<file path="config.mk">
export PLATFORM = asap7
export DESIGN_NAME = cache_mem_bridge
export DESIGN_NICKNAME = d
export VERILOG_FILES = /design/src/rtl/cache_mem_pkg.sv /design/src/rtl/cache_mem_bridge_wb_buffer.sv /design/src/rtl/cache_mem_bridge.sv
export SDC_FILE = /design/constraint.sdc
export NUM_CORES = 2
export LEC_CHECK = 0
export BUFFER_PORTS_ARGS = -buffer_cell BUFx2_ASAP7_75t_R
export CAP_MARGIN = 20
export CORE_UTILIZATION = 30
export CORNER = TC
export CTS_BUF_LIST = BUFx4_ASAP7_75t_R
export DETAILED_ROUTE_END_ITERATION = 8
export GPL_ROUTABILITY_DRIVEN = 0
export PLACE_DENSITY = 0.48
export SYNTH_ARGS = -nofsm -noshare
export SYNTH_HDL_FRONTEND = slang
export SYNTH_SLANG_ARGS = --single-unit
</file>
<file path="constraint.sdc">
# times in ps, capacitances in fF
create_clock -name clk -period 4140 [get_ports clk]
set_input_delay 828 -clock clk [delete_from_list [all_inputs] [get_ports clk]]
set_output_delay 828 -clock clk [all_outputs]
set_load 5 [all_outputs]
</file>
<file path="src/rtl/cache_mem_pkg.sv">
// Shared types and size helpers for the cache-to-memory bridge.
package cache_mem_pkg;

    typedef enum logic [1:0] {
        IDLE  = 2'd0,
        FILL  = 2'd1,
        FWD   = 2'd2,
        DRAIN = 2'd3
    } bridge_state_e;

    localparam int unsigned DEFAULT_ADDRESS_WIDTH = 32;
    localparam int unsigned DEFAULT_LINE_WIDTH    = 256;

    // Buffered write-back line: base address plus full line payload.
    typedef struct packed {
        logic [DEFAULT_ADDRESS_WIDTH-1:0] lineBase;
        logic [DEFAULT_LINE_WIDTH-1:0]    lineData;
    } wb_entry_t;

    function automatic int unsigned beatCount(input int unsigned blockSize,
                                              input int unsigned memWidth);
        return (8 * blockSize) / memWidth;
    endfunction

    function automatic int unsigned indexWidth(input int unsigned n);
        return (n > 1) ? $clog2(n) : 1;
    endfunction

endpackage

</file>
<file path="src/rtl/cache_mem_bridge_wb_buffer.sv">
// Circular write-back FIFO with a combinational youngest-entry line lookup.
module wb_buffer
    import cache_mem_pkg::*;
#(
    parameter int unsigned DEPTH         = 2,
    parameter int unsigned ADDRESS_WIDTH = 32,
    parameter int unsigned LINE_WIDTH    = 256,
    parameter type         ENTRY_T       = wb_entry_t,
    localparam int unsigned COUNT_WIDTH  = $clog2(DEPTH + 1)
) (
    input  logic                     clk,
    input  logic                     reset,
    input  logic                     push,
    input  ENTRY_T                   pushEntry,
    input  logic                     pop,
    output ENTRY_T                   head,
    output logic [COUNT_WIDTH-1:0]   count,
    input  logic [ADDRESS_WIDTH-1:0] matchAddress,
    output logic                     matchHit_c,
    output logic [LINE_WIDTH-1:0]    matchData_c
);

    localparam int unsigned PTR_WIDTH = indexWidth(DEPTH);

    ENTRY_T                 entries [DEPTH];
    logic [PTR_WIDTH-1:0]   headPtr;
    logic [PTR_WIDTH-1:0]   tailPtr;
    logic [COUNT_WIDTH-1:0] countQ;
    logic                   doPush;
    logic                   doPop;

    function automatic logic [PTR_WIDTH-1:0] nextPtr(input logic [PTR_WIDTH-1:0] p);
        return (p == PTR_WIDTH'(DEPTH - 1)) ? '0 : p + PTR_WIDTH'(1);
    endfunction

    assign doPush = push && (countQ < COUNT_WIDTH'(DEPTH));
    assign doPop  = pop && (countQ != '0);
    assign head   = entries[headPtr];
    assign count  = countQ;

    always_ff @(posedge clk or posedge reset) begin
        if (reset) begin
            headPtr <= '0;
            tailPtr <= '0;
            countQ  <= '0;
        end else begin
            if (doPush) tailPtr <= nextPtr(tailPtr);
            if (doPop)  headPtr <= nextPtr(headPtr);
            case ({doPush, doPop})
                2'b10:   countQ <= countQ + COUNT_WIDTH'(1);
                2'b01:   countQ <= countQ - COUNT_WIDTH'(1);
                default: countQ <= countQ;
            endcase
        end
    end

    // Payload storage needs no reset; occupancy is tracked by the pointers.
    always_ff @(posedge clk) begin
        if (doPush) entries[tailPtr] <= pushEntry;
    end

    // Walk oldest to youngest so the youngest matching entry wins.
    always_comb begin
        matchHit_c  = 1'b0;
        matchData_c = entries[headPtr].lineData;
        for (int unsigned age = 0; age < DEPTH; age++) begin
            if ((age < 32'(countQ)) &&
                (entries[PTR_WIDTH'((32'(headPtr) + age) % DEPTH)].lineBase == matchAddress)) begin
                matchHit_c  = 1'b1;
                matchData_c = entries[PTR_WIDTH'((32'(headPtr) + age) % DEPTH)].lineData;
            end
        end
    end

endmodule

</file>
<file path="src/rtl/cache_mem_bridge.sv">
// Splits whole-line fills and write-backs into memory beats, with a
// write-back buffer that can also serve fills that hit a pending line.
module cache_mem_bridge
    import cache_mem_pkg::*;
#(
    parameter int unsigned ADDRESS_WIDTH = 32,
    parameter int unsigned BLOCK_SIZE    = 32,
    parameter int unsigned MEM_WIDTH     = 64,
    parameter int unsigned WB_DEPTH      = 2
) (
    input  logic                               clk,
    input  logic                               reset,
    input  logic                               fillReq,
    input  logic [ADDRESS_WIDTH-1:0]           fillAddress,
    output logic                               fillReady,
    output logic                               fillValid,
    output logic [8*BLOCK_SIZE-1:0]            fillData,
    input  logic                               wbReq,
    input  logic [ADDRESS_WIDTH-1:0]           wbAddress,
    input  logic [8*BLOCK_SIZE-1:0]            wbData,
    output logic                               wbReady,
    output logic [$clog2(WB_DEPTH+1)-1:0]      wbCount,
    output logic                               memReq,
    output logic                               memWrite,
    output logic [ADDRESS_WIDTH-1:0]           memAddress,
    output logic [MEM_WIDTH-1:0]               memWriteData,
    input  logic                               memAck,
    input  logic [MEM_WIDTH-1:0]               memReadData
);

    localparam int unsigned LINE_WIDTH  = 8 * BLOCK_SIZE;
    localparam int unsigned BEATS       = beatCount(BLOCK_SIZE, MEM_WIDTH);
    localparam int unsigned BEAT_WIDTH  = indexWidth(BEATS);
    localparam int unsigned BEAT_BYTES  = MEM_WIDTH / 8;
    localparam int unsigned COUNT_WIDTH = $clog2(WB_DEPTH + 1);

    typedef struct packed {
        logic [ADDRESS_WIDTH-1:0] lineBase;
        logic [LINE_WIDTH-1:0]    lineData;
    } entry_t;

    function automatic logic [ADDRESS_WIDTH-1:0] lineBaseOf(input logic [ADDRESS_WIDTH-1:0] a);
        return a & ~ADDRESS_WIDTH'(BLOCK_SIZE - 1);
    endfunction

    function automatic logic [ADDRESS_WIDTH-1:0] beatAddress(input logic [ADDRESS_WIDTH-1:0] base,
                                                             input logic [BEAT_WIDTH-1:0]    beat);
        return base + ADDRESS_WIDTH'(32'(beat) * BEAT_BYTES);
    endfunction

    bridge_state_e             stateQ, stateD;
    logic [BEAT_WIDTH-1:0]     beatQ, beatD;
    logic [ADDRESS_WIDTH-1:0]  fillBaseQ, fillBaseD;
    logic [LINE_WIDTH-1:0]     lineBufQ, lineBufD;
    logic                      memReqD;
    logic                      memWriteD;
    logic [ADDRESS_WIDTH-1:0]  memAddressD;
    logic [MEM_WIDTH-1:0]      memWriteDataD;
    logic                      fillValidD;
    logic [LINE_WIDTH-1:0]     fillDataD;

    logic                      wbPop_c;
    entry_t                    wbHead;
    entry_t                    wbPushEntry;
    logic                      matchHit_c;
    logic [LINE_WIDTH-1:0]     matchData_c;
    logic                      beatAck_c;
    logic                      lastBeat_c;
    logic [BEAT_WIDTH-1:0]     nextBeat_c;

    assign wbPushEntry = '{lineBase: lineBaseOf(wbAddress), lineData: wbData};

    wb_buffer #(
        .DEPTH         (WB_DEPTH),
        .ADDRESS_WIDTH (ADDRESS_WIDTH),
        .LINE_WIDTH    (LINE_WIDTH),
        .ENTRY_T       (entry_t)
    ) wbBuffer (
        .clk          (clk),
        .reset        (reset),
        .push         (wbReq),
        .pushEntry    (wbPushEntry),
        .pop          (wbPop_c),
        .head         (wbHead),
        .count        (wbCount),
        .matchAddress (lineBaseOf(fillAddress)),
        .matchHit_c   (matchHit_c),
        .matchData_c  (matchData_c)
    );

    assign fillReady  = (stateQ == IDLE);
    assign wbReady    = (wbCount < COUNT_WIDTH'(WB_DEPTH));
    assign beatAck_c  = memReq && memAck;
    assign lastBeat_c = (beatQ == BEAT_WIDTH'(BEATS - 1));
    assign nextBeat_c = lastBeat_c ? '0 : beatQ + BEAT_WIDTH'(1);

    always_ff @(posedge clk or posedge reset) begin
        if (reset) begin
            stateQ       <= IDLE;
            beatQ        <= '0;
            fillBaseQ    <= '0;
            lineBufQ     <= '0;
            memReq       <= 1'b0;
            memWrite     <= 1'b0;
            memAddress   <= '0;
            memWriteData <= '0;
            fillValid    <= 1'b0;
            fillData     <= '0;
        end else begin
            stateQ       <= stateD;
            beatQ        <= beatD;
            fillBaseQ    <= fillBaseD;
            lineBufQ     <= lineBufD;
            memReq       <= memReqD;
            memWrite     <= memWriteD;
            memAddress   <= memAddressD;
            memWriteData <= memWriteDataD;
            fillValid    <= fillValidD;
            fillData     <= fillDataD;
        end
    end

    // Next-state and next-register values; a started burst always runs to its final ack.
    always_comb begin
        stateD        = stateQ;
        beatD         = beatQ;
        fillBaseD     = fillBaseQ;
        lineBufD      = lineBufQ;
        memReqD       = memReq;
        memWriteD     = memWrite;
        memAddressD   = memAddress;
        memWriteDataD = memWriteData;
        fillValidD    = 1'b0;
        fillDataD     = fillData;
        wbPop_c       = 1'b0;

        case (stateQ)
            IDLE: begin
                if (fillReq) begin
                    if (matchHit_c) begin
                        stateD     = FWD;
                        fillDataD  = matchData_c;
                        fillValidD = 1'b1;
                    end else begin
                        stateD        = FILL;
                        beatD         = '0;
                        fillBaseD     = lineBaseOf(fillAddress);
                        memReqD       = 1'b1;
                        memWriteD     = 1'b0;
                        memAddressD   = lineBaseOf(fillAddress);
                        memWriteDataD = '0;
                    end
                end else if (wbCount != '0) begin
                    stateD        = DRAIN;
                    beatD         = '0;
                    memReqD       = 1'b1;
                    memWriteD     = 1'b1;
                    memAddressD   = wbHead.lineBase;
                    memWriteDataD = wbHead.lineData[0 +: MEM_WIDTH];
                end
            end

            FILL: begin
                if (beatAck_c) begin
                    lineBufD[32'(beatQ) * MEM_WIDTH +: MEM_WIDTH] = memReadData;
                    beatD = nextBeat_c;
                    if (lastBeat_c) begin
                        stateD     = IDLE;
                        memReqD    = 1'b0;
                        fillValidD = 1'b1;
                        fillDataD  = lineBufD;
                    end else begin
                        memAddressD = beatAddress(fillBaseQ, nextBeat_c);
                    end
                end
            end

            FWD: begin
                stateD = IDLE;
            end

            DRAIN: begin
                if (beatAck_c) begin
                    beatD = nextBeat_c;
                    if (lastBeat_c) begin
                        stateD    = IDLE;
                        memReqD   = 1'b0;
                        memWriteD = 1'b0;
                        wbPop_c   = 1'b1;
                    end else begin
                        memAddressD   = beatAddress(wbHead.lineBase, nextBeat_c);
                        memWriteDataD = wbHead.lineData[32'(nextBeat_c) * MEM_WIDTH +: MEM_WIDTH];
                    end
                end
            end

            default: stateD = IDLE;
        endcase
    end

endmodule

</file>
==> impl_metrics.csv <==
group,metric,value,unit
run_status,status,"complete, but fails checks",
run_status,violations,"max-slew violations",
timing,finalSetupTns,0,ps
layout,fillers,17600,
pwr,irDropWorstVdd,0.712,mV
synth,ys_ff_latch,1209,
hold_path,hp-class,"flip-flop to flip-flop",
layout,layout-drive-gt1-share,26.7,%
clock_network,clk_pin_slew,19,ps
global_routing,grt_pass1_wl,56600,um
routing,drt-pass1-iter-count,6,
layout,seqCellArea,409,sq um
timing,rsz0062_at_grt,"no",
layout,final_cells,10800,
clock_network,clockRootBuffer,"BUFx4",
critical_path,critPathMaxFanout,42,
timing,skew,15.6,ps
clock_network,numCtsBuffers,234,
clock_network,worstSkewPairLatency,162,ps
flow_run,max_cap_violations,0,
routing,drt-m2-wl,14300,um
critical_path,crit_path_start,"fillAddress[29]",
pwr,powerDensity,1600,nW/um^2
floorplanning,core-area,3640,sq um
place,dp.cells,10300,
floorplanning,die_area,3900,sq um
layout,area_delta_synth_final,8.06,%
synth,synth_comb_area_leader,"compound AO/OA/AOI/OAI gates",
synth,synthAdderAreaFrac,0,%
routing,wl_m4,4460,um
clock_network,postCtsSetupBuffers,0,
place,portBuffers,734,
routing,ant_nets,0,
timing,fmax,0.722,GHz
floorplanning,die_w,62.4,um
floorplanning,start_util,30.1,%
layout,multi_input_area,575,sq um
synth,synth_warnings,1,
place,dp_hpwl,27600,um
critical_path,start_kind,"primary input",
critical_path,cp_data_required_time,4285,ps
floorplanning,dieHeight,62.4,um
clock_network,clk_path_buf_depth,4,
routing,wl_m3,20500,um
timing,worstMarginPinSlew,321,ps
layout,nets,10300,
pwr,leakagePower,0.961,uW
critical_path,worstPathArrival,1531,ps
synth,yosysSeqAreaShare,37.3,%
routing,via_per_inst,8.58,
synth,synth_simple_gate_area_share,24.2,%
timing,maxSlewHeadroom,-0.384,%
timing,hold_viol_final,0,
layout,antenna_cells,0,
timing,min_period,1386,ps
routing,wl_per_cell,3.88,um
global_routing,grt_usage,12.3,%
routing,via_count,92500,
floorplanning,rows,223,
global_routing,grt_pass1_vias,79800,
timing,post-route-period-util,33.5,%
hold_path,hold_start,"memWriteData[33]",
critical_path,cp-end-kind,"flip-flop",
clock_network,tritoncts,"built",
timing,setup-violations-final,0,
clock_network,htree_levels,4,
synth,synth_xor_area_share,0.600,%
synth,synth-main-ff-cell,"DFFASRHQNx1",
critical_path,worstReg2RegStart,"wbBuffer.headPtr",
routing,drt-total-wl,41900,um
global_routing,grt_start_max_net_pins,135,
routing,drt_iter0_drc,2001,
routing,drc,0,
synth,synth.avg_cell_area,0.120,sq um
synth,syn-cell-area,1100,sq um
clock_network,post_cts_resized,0,
synth,synth_compound_area_share,27.7,%
floorplanning,pin_count,748,
synth,async_flop_share,53.2,%
synth,syn_inst,9103,
clock_network,cts_hold_buf,0,
timing,finalMaxSlewViolations,4,
global_routing,overflow,0,
synth,synth_cell_types,44,
critical_path,critPathKind,"primary input to flip-flop",
clock_network,cts.sink_count,1209,
-- cell type report --
type	instances	area share, %
multi-input combinational	6025	48.6
sequential	1209	34.5
timing repair buffer	885	6.04
inverter	911	3.38
clock buffer	342	2.95
tie	646	2.39
tap	671	1.65
clock inverter	93	0.505
-- path summary, 6_finish.rpt --
check                                         to  cells after the start  slack [ps]
worst max-delay path                fillData[86]                     12        2754
worst max register to register      fillData[86]                     12        3192
worst min register to register  memWriteData[33]                      1          56
max in group asynchronous            lineBufQ[4]                      5        3074
worst min-delay path            memWriteData[33]                      1          56
min in group asynchronous          fillData[101]                      2         690
-- cell families (layout without fill, tap and decap cells) --
logic type             count (synthesis)  count (layout)
flip-flops                          1209            1209
buffers and inverters               1867            2231
other                                  2             646
AO/OA/AOI/OAI                       3056            3056
XOR/XNOR                              41              41
AND/OR/NAND/NOR                     2928            2928
-- synth_stat cells (12+ instances only) --
cell	n	area, sq um
XNOR2x2	12	1.92
BUFx2	911	66.4
AND4x1	274	28.0
INVx1	910	39.8
AND2x2	126	11.0
XOR2x2	29	4.65
OR4x1	259	26.4
BUFx3	26	2.27
DFFASRHQNx1	643	244
NAND2x1	836	73.1
AND5x1	14	1.63
AOI21x1	19	2.22
OR3x1	542	47.4
AOI22x1	77	11.2
AND3x1	19	1.66
DFFHQNx1	566	165
OAI22x1	29	4.23
OAI21x1	71	8.28
AO21x1	1657	145
NOR2x1	830	72.6
OA211x2	570	66.5
OA21x2	604	61.6
OR2x2	19	1.66
-- layout by cell type (no fill, tap or decap), types with 566 or more instances in the layout --
cell type / n
INVx1: 909
BUFx2: 734
NOR2x1: 830
DFFASRHQNx1: 643
NAND2x1: 836
OA211x2: 570
OA21x2: 604
AO21x1: 1655
DFFHQNx1: 566
TIEHIx1: 643
-- sequential cells by signal, indices dropped and copies added, names as in the netlist, 2 cells and up --
name	flops
fillData	256
beatQ	2
fillBaseQ	27
wbBuffer.entries	566
stateQ	2
wbBuffer.count	2
memAddress	29
lineBufQ	256
memWriteData	64
-- metrics by stage --
step / setup slack (ps) / power [uW] / hold slack (ps) / util (%) / area (sq um)
final: 2754 / 1900 / 56.5 / 32.6 / 1180
after global routing: 2772 / 1960 / 58.3 / 32.6 / 1180
after CTS: 2802 / 1900 / 57.0 / 32.5 / 1180
after detailed placement: 2617 / 1600 / 57.1 / 31.4 / 1140
after global placement: 2620 / 1600 / 56.6 / 31.4 / 1140
after floorplan: 1511 / 1400 / 54.9 / - / 1120
-- critical path: stages --
cell     delay, ps
BUFx2           34
INVx1           23
OA211x2         49
AO21x1          25
OR4x1           37
OR4x1          108
BUFx3           80
BUFx3           73
BUFx3           83
OR4x1           58
AND4x1          23
OA21x2          25
-- report_power, final --
group / internal, uW / leakage [uW] / switching [uW]
Sequential: 502 / 0.237 / 60.3
Combinational: 423 / 0.679 / 611
Clock: 151 / 0.0462 / 149
Total: 1080 / 0.961 / 820
-- per-layer routing --
layer	vias up	global-route usage [%]
M3	6500	25.8
M5	6	4.74
M6	2	0
M7	-	0
M1	32100	-
M2	52800	25.2
M4	1131	4.31
Note: power is estimated with default switching activity, not from simulation.
